## config.mk

```make
export PLATFORM = ihp-sg13g2
export DESIGN_NAME = axi4_lite_reg_slave
export DESIGN_NICKNAME = d
export VERILOG_FILES = /design/src/rtl/axi4_lite_pkg.sv /design/src/rtl/axi4_lite_aw_w_join.sv /design/src/rtl/axi4_lite_reg_slave.sv
export SDC_FILE = /design/constraint.sdc
export NUM_CORES = 1
export LEC_CHECK = 0
export BUFFER_PORTS_ARGS = -buffer_cell sg13g2_buf_4
export CAP_MARGIN = 20
export CORE_MARGIN = 20
export CORE_UTILIZATION = 42
export CTS_BUF_LIST = sg13g2_buf_16
export CTS_CLUSTER_DIAMETER = 80
export DETAILED_ROUTE_END_ITERATION = 6
export PLACE_DENSITY = 0.69
export SLEW_MARGIN = 20
export SYNTH_ARGS = -nofsm -noshare
export SYNTH_HDL_FRONTEND = slang
export SYNTH_SLANG_ARGS = --single-unit
```

## constraint.sdc

```tcl
create_clock -name clk -period 8.5 [get_ports clk]
set_clock_uncertainty 0.05 [all_clocks]
set_input_delay 0.425 -clock clk [delete_from_list [all_inputs] [get_ports clk]]
set_output_delay 0.425 -clock clk [all_outputs]
set_load 0.02 [all_outputs]
```

## src/rtl/axi4_lite_pkg.sv

```systemverilog
// Shared AXI4-Lite definitions: response codes, prot bit positions and the
// AW/W join state encoding.
package axi4_lite_pkg;

  typedef logic [1:0] axi_resp_t;

  localparam axi_resp_t RESP_OKAY   = 2'b00;
  localparam axi_resp_t RESP_EXOKAY = 2'b01;
  localparam axi_resp_t RESP_SLVERR = 2'b10;
  localparam axi_resp_t RESP_DECERR = 2'b11;

  localparam int PROT_PRIV_BIT   = 0;
  localparam int PROT_NONSEC_BIT = 1;
  localparam int PROT_INSTR_BIT  = 2;

  typedef enum logic [1:0] {
    JOIN_IDLE    = 2'd0,
    JOIN_AW_HELD = 2'd1,
    JOIN_W_HELD  = 2'd2,
    JOIN_RESP    = 2'd3
  } join_state_e;

endpackage

```

## src/rtl/axi4_lite_aw_w_join.sv

```systemverilog
// Captures AW and W independently, joins them into a single-cycle commit
// strobe and owns the B channel until the response is accepted.
module axi4_lite_aw_w_join
  import axi4_lite_pkg::*;
#(
  parameter int ADDR_WIDTH = 32,
  parameter int DATA_WIDTH = 32
) (
  input  logic                    clk,
  input  logic                    rst,
  input  logic                    awvalid,
  output logic                    awready,
  input  logic [ADDR_WIDTH-1:0]   awaddr,
  input  logic [2:0]              awprot,
  input  logic                    wvalid,
  output logic                    wready,
  input  logic [DATA_WIDTH-1:0]   wdata,
  input  logic [DATA_WIDTH/8-1:0] wstrb,
  output logic                    bvalid,
  input  logic                    bready,
  output axi_resp_t               bresp,
  output logic                    commit,
  output logic [ADDR_WIDTH-1:0]   commit_addr,
  output logic [2:0]              commit_prot,
  output logic [DATA_WIDTH-1:0]   commit_data,
  output logic [DATA_WIDTH/8-1:0] commit_strb,
  input  axi_resp_t               commit_resp,
  output join_state_e             state
);

  join_state_e state_q, state_d;
  logic [ADDR_WIDTH-1:0]   aw_addr_q, aw_addr_d;
  logic [2:0]              aw_prot_q, aw_prot_d;
  logic [DATA_WIDTH-1:0]   w_data_q, w_data_d;
  logic [DATA_WIDTH/8-1:0] w_strb_q, w_strb_d;
  axi_resp_t               bresp_q, bresp_d;
  logic aw_hs, w_hs, aw_present, w_present;

  // Handshakes: a transfer happens on the rising edge where valid && ready;
  // valid never waits on ready, and ready is withdrawn while a channel is
  // held or a write response is outstanding.
  always_comb begin
    awready     = !rst && (state_q == JOIN_IDLE || state_q == JOIN_W_HELD);
    wready      = !rst && (state_q == JOIN_IDLE || state_q == JOIN_AW_HELD);
    aw_hs       = awvalid && awready;
    w_hs        = wvalid && wready;
    aw_present  = (state_q == JOIN_AW_HELD) || aw_hs;
    w_present   = (state_q == JOIN_W_HELD) || w_hs;
    commit      = aw_present && w_present;
    commit_addr = (state_q == JOIN_AW_HELD) ? aw_addr_q : awaddr;
    commit_prot = (state_q == JOIN_AW_HELD) ? aw_prot_q : awprot;
    commit_data = (state_q == JOIN_W_HELD) ? w_data_q : wdata;
    commit_strb = (state_q == JOIN_W_HELD) ? w_strb_q : wstrb;
    aw_addr_d   = aw_hs ? awaddr : aw_addr_q;
    aw_prot_d   = aw_hs ? awprot : aw_prot_q;
    w_data_d    = w_hs ? wdata : w_data_q;
    w_strb_d    = w_hs ? wstrb : w_strb_q;
    bresp_d     = commit ? commit_resp : bresp_q;
    state_d     = state_q;
    case (state_q)
      JOIN_IDLE: begin
        if (commit)     state_d = JOIN_RESP;
        else if (aw_hs) state_d = JOIN_AW_HELD;
        else if (w_hs)  state_d = JOIN_W_HELD;
      end
      JOIN_AW_HELD: if (commit) state_d = JOIN_RESP;
      JOIN_W_HELD:  if (commit) state_d = JOIN_RESP;
      JOIN_RESP:    if (bready) state_d = JOIN_IDLE;
      default:      state_d = JOIN_IDLE;
    endcase
  end

  always_ff @(posedge clk or posedge rst) begin
    if (rst) begin
      state_q   <= JOIN_IDLE;
      aw_addr_q <= '0;
      aw_prot_q <= '0;
      w_data_q  <= '0;
      w_strb_q  <= '0;
      bresp_q   <= RESP_OKAY;
    end else begin
      state_q   <= state_d;
      aw_addr_q <= aw_addr_d;
      aw_prot_q <= aw_prot_d;
      w_data_q  <= w_data_d;
      w_strb_q  <= w_strb_d;
      bresp_q   <= bresp_d;
    end
  end

  assign bvalid = (state_q == JOIN_RESP);
  assign bresp  = bresp_q;
  assign state  = state_q;

endmodule

```

## src/rtl/axi4_lite_reg_slave.sv

```systemverilog
// AXI4-Lite register file: RW registers with byte strobes, RO registers fed
// from hardware, per-register access pulses, independent read/write paths.
module axi4_lite_reg_slave
  import axi4_lite_pkg::*;
#(
  parameter int                  ADDR_WIDTH = 32,
  parameter int                  DATA_WIDTH = 32,
  parameter int                  NUM_REGS   = 8,
  parameter logic [NUM_REGS-1:0] RO_MASK    = '0,
  parameter bit                  PRIV_ONLY  = 1'b0
) (
  input  logic                           clk,
  input  logic                           rst,
  input  logic                           awvalid,
  output logic                           awready,
  input  logic [ADDR_WIDTH-1:0]          awaddr,
  input  logic [2:0]                     awprot,
  input  logic                           wvalid,
  output logic                           wready,
  input  logic [DATA_WIDTH-1:0]          wdata,
  input  logic [DATA_WIDTH/8-1:0]        wstrb,
  output logic                           bvalid,
  input  logic                           bready,
  output logic [1:0]                     bresp,
  input  logic                           arvalid,
  output logic                           arready,
  input  logic [ADDR_WIDTH-1:0]          araddr,
  input  logic [2:0]                     arprot,
  output logic                           rvalid,
  input  logic                           rready,
  output logic [DATA_WIDTH-1:0]          rdata,
  output logic [1:0]                     rresp,
  output logic [NUM_REGS*DATA_WIDTH-1:0] reg_q,
  input  logic [NUM_REGS*DATA_WIDTH-1:0] hw_rd_data,
  output logic [NUM_REGS-1:0]            reg_wr_pulse,
  output logic [NUM_REGS-1:0]            reg_rd_pulse
);

  localparam int STRB_W   = DATA_WIDTH / 8;
  localparam int ADDR_LSB = $clog2(STRB_W);
  localparam int IDX_W    = ADDR_WIDTH - ADDR_LSB;
  localparam logic [IDX_W:0] NUM_REGS_EXT = (IDX_W+1)'(NUM_REGS);

  logic [DATA_WIDTH-1:0]   regs_q [NUM_REGS];
  logic [DATA_WIDTH-1:0]   regs_d [NUM_REGS];
  logic [NUM_REGS-1:0]     wr_pulse_q, wr_pulse_d;
  logic                    rvalid_q, rvalid_d;
  logic [DATA_WIDTH-1:0]   rdata_q, rdata_d;
  axi_resp_t               rresp_q, rresp_d;

  logic                    commit;
  logic [ADDR_WIDTH-1:0]   commit_addr;
  logic [2:0]              commit_prot;
  logic [DATA_WIDTH-1:0]   commit_data;
  logic [STRB_W-1:0]       commit_strb;
  axi_resp_t               wr_resp;
  join_state_e             join_state;
  logic [IDX_W-1:0]        widx, ridx;
  axi_resp_t               rd_resp;
  logic [DATA_WIDTH-1:0]   rd_word;
  logic                    ar_hs;
  logic                    unused_bits;

  axi4_lite_aw_w_join #(
    .ADDR_WIDTH (ADDR_WIDTH),
    .DATA_WIDTH (DATA_WIDTH)
  ) u_join (
    .clk         (clk),
    .rst         (rst),
    .awvalid     (awvalid),
    .awready     (awready),
    .awaddr      (awaddr),
    .awprot      (awprot),
    .wvalid      (wvalid),
    .wready      (wready),
    .wdata       (wdata),
    .wstrb       (wstrb),
    .bvalid      (bvalid),
    .bready      (bready),
    .bresp       (bresp),
    .commit      (commit),
    .commit_addr (commit_addr),
    .commit_prot (commit_prot),
    .commit_data (commit_data),
    .commit_strb (commit_strb),
    .commit_resp (wr_resp),
    .state       (join_state)
  );

  // Write decode and strobe merge; error responses leave the array untouched.
  always_comb begin
    widx       = commit_addr[ADDR_WIDTH-1:ADDR_LSB];
    wr_resp    = RESP_OKAY;
    regs_d     = regs_q;
    wr_pulse_d = '0;
    if ({1'b0, widx} >= NUM_REGS_EXT) begin
      wr_resp = RESP_DECERR;
    end else if (PRIV_ONLY && !commit_prot[PROT_PRIV_BIT]) begin
      wr_resp = RESP_SLVERR;
    end else begin
      for (int i = 0; i < NUM_REGS; i++)
        if (widx == IDX_W'(i) && RO_MASK[i]) wr_resp = RESP_SLVERR;
    end
    if (commit && wr_resp == RESP_OKAY) begin
      for (int i = 0; i < NUM_REGS; i++) begin
        if (widx == IDX_W'(i)) begin
          wr_pulse_d[i] = 1'b1;
          for (int b = 0; b < STRB_W; b++)
            if (commit_strb[b]) regs_d[i][b*8 +: 8] = commit_data[b*8 +: 8];
        end
      end
    end
  end

  // Reads sample regs_q before this edge's write lands, so a same-cycle
  // read of the register being written returns the old contents.
  always_comb begin
    arready      = !rst && !rvalid_q;
    ar_hs        = arvalid && arready;
    ridx         = araddr[ADDR_WIDTH-1:ADDR_LSB];
    rd_resp      = RESP_OKAY;
    rd_word      = '0;
    reg_rd_pulse = '0;
    if ({1'b0, ridx} >= NUM_REGS_EXT)                     rd_resp = RESP_DECERR;
    else if (PRIV_ONLY && !arprot[PROT_PRIV_BIT])         rd_resp = RESP_SLVERR;
    for (int i = 0; i < NUM_REGS; i++) begin
      if (ridx == IDX_W'(i)) begin
        rd_word = RO_MASK[i] ? hw_rd_data[i*DATA_WIDTH +: DATA_WIDTH] : regs_q[i];
        if (ar_hs && rd_resp == RESP_OKAY) reg_rd_pulse[i] = 1'b1;
      end
    end
    if (rd_resp != RESP_OKAY) rd_word = '0;
    rvalid_d = ar_hs || (rvalid_q && !rready);
    rdata_d  = ar_hs ? rd_word : rdata_q;
    rresp_d  = ar_hs ? rd_resp : rresp_q;
  end

  always_ff @(posedge clk or posedge rst) begin
    if (rst) begin
      regs_q     <= '{default: '0};
      wr_pulse_q <= '0;
      rvalid_q   <= 1'b0;
      rdata_q    <= '0;
      rresp_q    <= RESP_OKAY;
    end else begin
      regs_q     <= regs_d;
      wr_pulse_q <= wr_pulse_d;
      rvalid_q   <= rvalid_d;
      rdata_q    <= rdata_d;
      rresp_q    <= rresp_d;
    end
  end

  always_comb begin
    reg_q = '0;
    for (int i = 0; i < NUM_REGS; i++) reg_q[i*DATA_WIDTH +: DATA_WIDTH] = regs_q[i];
  end

  assign reg_wr_pulse = wr_pulse_q;
  assign rvalid       = rvalid_q;
  assign rdata        = rdata_q;
  assign rresp        = rresp_q;

  assign unused_bits = ^{commit_addr[ADDR_LSB-1:0], commit_prot[2:1],
                         araddr[ADDR_LSB-1:0], arprot[2:1], join_state};

endmodule

```

==> metrics.md, run 1 <==
| Metric | Value |
|---|---|
| Most numerous cell in the Yosys netlist | mux2_1 |
| Core footprint | 73,600 µm² |
| Register-to-register setup slack | 5.66 ns |
| Most frequent CP cell | buf_1 |
| Ratio of cells with drive above 1 in the final layout | 0.301 |
| Multi-input logic area | 11,800 µm² |
| Primary FF master, synth | dfrbpq_1 |
| Wirelength, routed | 84,900 µm |
| Clk slew on worst S/H paths | 0.02 ns |
| Num CTS Buffers | 56 |
| Mapped Area | 31,700 µm² |
| Average vias per placed instance | 6.84 |
| Post-route DRC | 0 |
| Hold depth | 2 |
| Max clock buf depth | 3 |
| Fmax | 352 MHz |
| Setup CP Type | reg -> reg |
| CP max FO | 8 |
| Final HPWL DP | 66,000 µm |
| DIE HEIGHT | 315 µm |
| First-pass iteration count of the detailed router | 5 |
| Power per cell area | 116 nW/µm² |
| VDD IR-drop max | 3.62 mV |
| Worst Path Buf+Inv | 3 |
| Post-synth top area share | 0.568 |
| Root buffer cell | buf_16 |
| Worst rel slew slack | 0.563 |
| Reg2Reg Depth | 8 |
| Worst min path class | reg -> reg |
| Ranking of synthesized cells by area | dfrbpq_1 57%, mux2_1 23%, mux4_1 3.9%, buf_8 2.8%, nor4_2 2.3% |
| CTS tree | done |
| RSZ-0062 raised after global routing | false |
| Reg-to-Reg End | reg_q[206] |
| Worst Hold Launch | rdata[1] |
| Fin. Hold Viols | 0 |
| Wire length per cell | 49.2 µm |
| Routability Congestion | 0.601 |
| Initial Utilization | 0.430 |
| Net count after synthesis | 1,623 |
| H-tree Lvls | 3 |
| Largest net degree at the start of global routing | 9 |
| PostCTS Resize Cnt | 0 |
| Filler cells | 3,689 |
| CP cell instances | nand2b_1 -> nor4_1 -> a22oi_1 -> buf_1 -> buf_1 -> buf_1 -> nor4_2 -> mux2_1 |
| Max-fanout violation count | 0 |
| Vias in the first global route | 12,833 |
| Critical Path End Type | flop |
| Post-CTS Repair Setup Buffers | 0 |
| Antenna cells | 0 |
| Tap cells | 0 |
| Avg Inst Size Synth | 25.2 µm² |
| Leak | 2.49 µW |
| Antenna violations before repair | 0 |
| Final setup viols | 0 |
| Final net count | 2,093 |
| Worst EP required | 8.60 ns |
| Critical path's largest stage delay | 0.77 ns |
| Crit-path leading delay family | simple AND/OR/NAND/NOR gates |
| Period utilisation layout | 0.334 |
| Iter 0 DRT Violations | 624 |
| Pwr Total | 4600 µW |
| Area leader, netlist | dfrbpq_1 |
| Max-cap violation count | 0 |
| IO Pins | 682 |
| Hold_buf cts | 0 |
| Crit path time final | 2.84 ns |
| R2R Path Start | u_join.state[0] |
| Clock sinks | 367 |
| Synth Warn # | 1 |
| WP data arrival | 2.94 ns |
| Die Width | 315 µm |
| Slowest CP cell | nor4_2 |
| GR Overflow Total | 0 |
| Status | finished, final reports clean |
| Antenna Nets Post-Route | 0 |
| Sequential Area | 18,000 µm² |
| Library cells used by synthesis | 28 |
| Max-slew violations | 0 |
| Row count | 71 |
| Synthesized flop and latch total | 367 |
| CP startpoint kind | flop |
| Gr usage total | 0.109 |
| Post-synth top cells | 399 x mux2_1, 367 x dfrbpq_1, 81 x buf_1 |
| First-pass GRT wire length | 118,000 µm |
| Mapped Cells | 1,254 |
| Full die area | 98,900 µm² |
| Buffers on Ports | 415 |
| Fin Setup TNS | 0 ns |
| Clock Latency Late Sink | 0.28 ns |
| Area growth syn-to-layout | 24.8% |
| Worst slew pin tran | 1.10 ns |
| Hold Path End | rdata[1] |
| Seq/Total Area, Yosys | 0.568 |
| Vias | 11,808 |
==> flip-flops by register name (all words and copies together), names as in the netlist <==
name              cells
u_join.state          2
u_join.w_data_q      32
rdata                32
reg_q               256
u_join.aw_addr_q     30
u_join.w_strb_q       4
rvalid                1
u_join.bresp          1
reg_wr_pulse          8
rresp                 1
==> layout by cell type (no fill, tap or decap) <==
master      n
buf_4     415
mux2_1    399
dfrbpq_1  367
buf_1     130
buf_16     57
a22oi_1    46
nand2_1    46
nor2_1     35
nor4_2     33
mux4_1     32
inv_1      30
o21ai_1    21
nor4_1     17
a21oi_1    17
a221oi_1   17
nand3_1    13
nor2b_1    11
mux2_2     10
or4_1       9
nor3_1      6
and2_1      6
nand2b_1    3
inv_2       2
and2_2      1
nand4_1     1
or3_1       1
and3_1      1
inv_4       1
==> worst max path at each step <==
stage | startpoint | end | depth (start not counted) | slack, ns
global placement | awaddr[5] | reg_q[73] | 9 | 5.55
detailed placement | awaddr[5] | reg_q[78] | 9 | 5.52
finish | u_join.state[0] | reg_q[206] | 8 | 5.66
CTS | u_join.state[0] | reg_q[78] | 8 | 5.70
global route | u_join.state[0] | reg_q[76] | 8 | 5.42
floorplan | rst | rdata[0] | 1 | 1.64
==> report_power, final <==
group,internal [µW],switching (µW)
clock network,978,518
registers,2550,58.7
logic,223,263
total,3760,840
==> cells by family after synthesis <==
logic type	count (synthesis)	share of synthesized area
compound gates	101	0.0345
buf+inv	162	0.0601
simple gates	183	0.0639
mux	441	0.274
flops	367	0.568
==> worst reg2reg max path, stage by stage (launching register included) <==
cell and delay, ns:
dfrbpq_1 0.25, nand2b_1 0.27, nor4_1 0.19, a22oi_1 0.24, buf_1 0.25, buf_1 0.21, buf_1 0.21, nor4_2 0.77
mux2_1 0.30
==> cell type report <==
cell class | count | share of cell area
clock buffer | 57 | 0.0655
clock inverter | 4 | 0.000781
inverter | 29 | 0.00400
multi-input combinational | 725 | 0.298
sequential | 367 | 0.455
timing repair buffer | 545 | 0.176
==> per-stage QoR <==
stage	std cells	cell area [µm²]	setup slack (ns)	utilization	hold slack, ns
floorplan	1254	31700	1.64	-	0.222
CTS	1727	39500	5.70	0.537	0.201
detailed placement	1666	36900	5.52	0.501	0.231
global route	1727	39500	5.42	0.537	0.199
finish	1727	39500	5.66	0.537	0.240
global placement	1666	36900	5.55	0.501	0.227
==> routing by layer <==
| metal | vias to the layer above | GRT usage | routed length (µm) |
|---|---|---|---|
| Metal1 | 5831 | - | - |
| Metal5 | - | 0 | 0 |
| Metal2 | 5820 | 0.221 | 37500 |
| Metal3 | 157 | 0.214 | 46100 |
| Metal4 | 0 | 0.00146 | 1300 |
No activity file was read; power rests on OpenSTA's default activity.
==> inputs of run 2 (changes only) <==
ABC_AREA = 1   (was not set)
PLACE_DENSITY = 0.67   (was 0.69)
clock period = 2.9 ns   (was 8.5 ns; I/O delays follow)
==> run 2 against run 1 <==
  * Non-clock buffer count is 158 higher
  * Clock power rose to 3.0 times the previous value
  * Register-to-register slack worse by 5.2 ns
  * Routed wire length up 31%
  * Clock-buffer cell count rose by 1
  * Synthesized area rose by 20%
  * Die area grew 18%
  * Power rose to 3.0 times the previous value
==> metrics.md, run 2 <==
| Metric | Value |
|---|---|
| Power per cell area | 296 nW/µm² |
| Library cells used by synthesis | 28 |
| Net count after synthesis | 2,878 |
| Pre-CTS setup slack | 0.545 ns |
| Fin Setup TNS | 0 ns |
| Vias in the first global route | 18,602 |
| Post-synth top area share | 0.473 |
| Max-fanout violation count | 0 |
| Antenna Nets Post-Route | 0 |
| Synthesized flop and latch total | 367 |
| DIE HEIGHT | 341 µm |
| Gr usage total | 0.122 |
| Average vias per placed instance | 5.97 |
| Routability Congestion | 0.614 |
| Synth Warn # | 1 |
| Hold depth | 3 |
| Crit path from | u_join.state[0] |
| Critical Path End Type | flop |
| Antenna cells | 0 |
| Avg Inst Size Synth | 15.2 µm² |
| Fmax | 415 MHz |
| Routed Metal2 length | 49,700 µm |
| Worst rel slew slack | 0.660 |
| Seq/Total Area, Yosys | 0.473 |
| Vias | 18,334 |
| Final net count | 3,435 |
| IO Pins | 682 |
| Initial Utilization | 0.429 |
| Commonest non-fill, non-tap cell in the layout | buf_4 |
| Root buffer cell | buf_16 |
| VDD IR-drop max | 7.28 mV |
| Leak | 2.96 µW |
| Final setup viols | 0 |
| Worst min path class | in -> reg |
| R2R Path Start | u_join.state[0] |
| Antenna violations before repair | 0 |
| Wirelength, routed | 111,000 µm |
| Die Width | 341 µm |
| Mapped Area | 38,000 µm² |
| Full die area | 116,000 µm² |
| Wire length per cell | 36.3 µm |
| GR Overflow Total | 0 |
| Register-to-register setup slack | 0.49 ns |
| Ranking of synthesized cells by area | dfrbpq_1 47%, nor2_2 12%, nor2b_2 7.5%, nand2_1 5.5%, nor2_1 4.8% |
| Setup CP Type | reg -> reg |
| Post-route DRC | 0 |
| Worst setup endpoint | reg_q[90] |
| WP data arrival | 2.52 ns |
| Status | finished, final reports clean |
| Filler cells | 4,929 |
| Setup ws final | 0.488 ns |
| Clock sinks | 367 |
| Worst slew pin tran | 0.854 ns |
| Primary FF master, synth | dfrbpq_1 |
| Pwr Total | 13,900 µW |
| Num CTS Buffers | 57 |
| Post-synth top cells | 414 x nor2_2, 367 x dfrbpq_1, 294 x inv_1 |
| Largest register FFs | 256 |
| Buffers on Ports | 415 |
| Area leader, netlist | dfrbpq_1 |
| Core footprint | 88,600 µm² |
| Largest net degree at the start of global routing | 9 |
| CP max FO | 8 |
| First-pass iteration count of the detailed router | 5 |
| Row count | 78 |
| CTS tree | done |
| Highest routed layer | Metal5 |
| H-tree Lvls | 3 |
| Clk slew on worst S/H paths | 0.02 ns |
| Max-slew violations | 0 |
| Worst EP required | 3.01 ns |
| CP startpoint kind | flop |
| First-pass GRT wire length | 157,000 µm |
| Ratio of cells with drive above 1 in the final layout | 0.376 |
| Wire length on Metal4 | 3100 µm |
| Most numerous cell in the Yosys netlist | nor2_2 |
| Reg-to-Reg End | reg_q[90] |
| Max clock buf depth | 3 |
| Crit path time final | 2.41 ns |
| Fin. Hold Viols | 0 |
| RSZ-0062 raised after global routing | false |
| Max-cap violation count | 0 |
| Post-CTS Repair Setup Buffers | 0 |
| Wire length on Metal3 | 58,300 µm |
| Clock Latency Late Sink | 0.29 ns |
| Tap cells | 0 |
| Iter 0 DRT Violations | 1,086 |
| Reg2Reg Depth | 11 |
| Period utilisation layout | 0.832 |
| Final HPWL DP | 89,000 µm |
| Area growth syn-to-layout | 23.5% |
| Leading cell types in the layout, fill and taps excluded | 416 x buf_4, 414 x nor2_2, 367 x dfrbpq_1, 295 x inv_1, 288 x nand2_1 |
| Mapped Cells | 2,509 |
-- run 2: power breakdown --
part           switching (µW)  internal, µW
combinational            1470           584
sequential                198          7150
clock                    1590          2920
total                    3260         10700
-- run 2: cell type report --
type	instances	area, µm²	share of cell area
Clock buffer	58	2630	0.0560
Sequential cell	367	18000	0.383
Inverter	304	1730	0.0367
Timing Repair Buffer	703	8740	0.186
Multi-Input combinational cell	1633	15900	0.338
Clock inverter	5	39.9	0.000850
-- run 2: cells by family (layout without fill, tap and decap cells) --
family | after synthesis | in the layout | share of synthesized area
AOI/OAI and AO/OA | 128 | 128 | 0.0306
DFF | 367 | 367 | 0.473
muxes | 14 | 14 | 0.00668
and+or+nand+nor | 1491 | 1491 | 0.380
buffers and inverters | 509 | 1070 | 0.110
-- run 2: through the flow --
stage | std cells | cell area, µm² | utilization | hold slack [ns]
after global routing | 3070 | 47000 | 0.530 | 0.0214
after floorplan | 2509 | 38000 | - | 0.169
after global placement | 2940 | 43200 | 0.488 | 0.228
after detailed placement | 2940 | 43200 | 0.488 | 0.231
after CTS | 3070 | 47000 | 0.530 | 0.0122
final | 3070 | 47000 | 0.530 | 0.0442
-- run 2: per-layer routing --
metal | vias to the layer above | global-route usage
Metal5 | - | 0.000175
Metal4 | 21 | 0.00239
Metal3 | 520 | 0.229
Metal2 | 8629 | 0.257
Metal1 | 9164 | -
-- run 2: repair_timing --
action | CTS | global route
hold buffers | 67 | 0
gates resized for setup | 0 | 0
hold endpoints to repair | 66 | 0
-- run 2: worst min-delay path by stage --
stage                              start                   end  slack [ns]
floorplan                         rready                rvalid        0.17
global placement    u_join.aw_addr_q[21]  u_join.aw_addr_q[21]        0.23
detailed placement  u_join.aw_addr_q[19]  u_join.aw_addr_q[19]        0.23
CTS                            wdata[24]   u_join.w_data_q[24]        0.01
global route                   wdata[24]   u_join.w_data_q[24]        0.02
finish                         wdata[24]   u_join.w_data_q[24]        0.04
-- run 2: worst max-delay path, stage by stage, from the launching register on --
cell and delay (ns):
dfrbpq_1 0.25, inv_4 0.05, nor2_2 0.10, inv_2 0.07, buf_1 0.16, o21ai_1 0.23, inv_2 0.08, nor2_2 0.30
buf_2 0.19, nand3_1 0.59, nor2_2 0.16, nor2_2 0.06
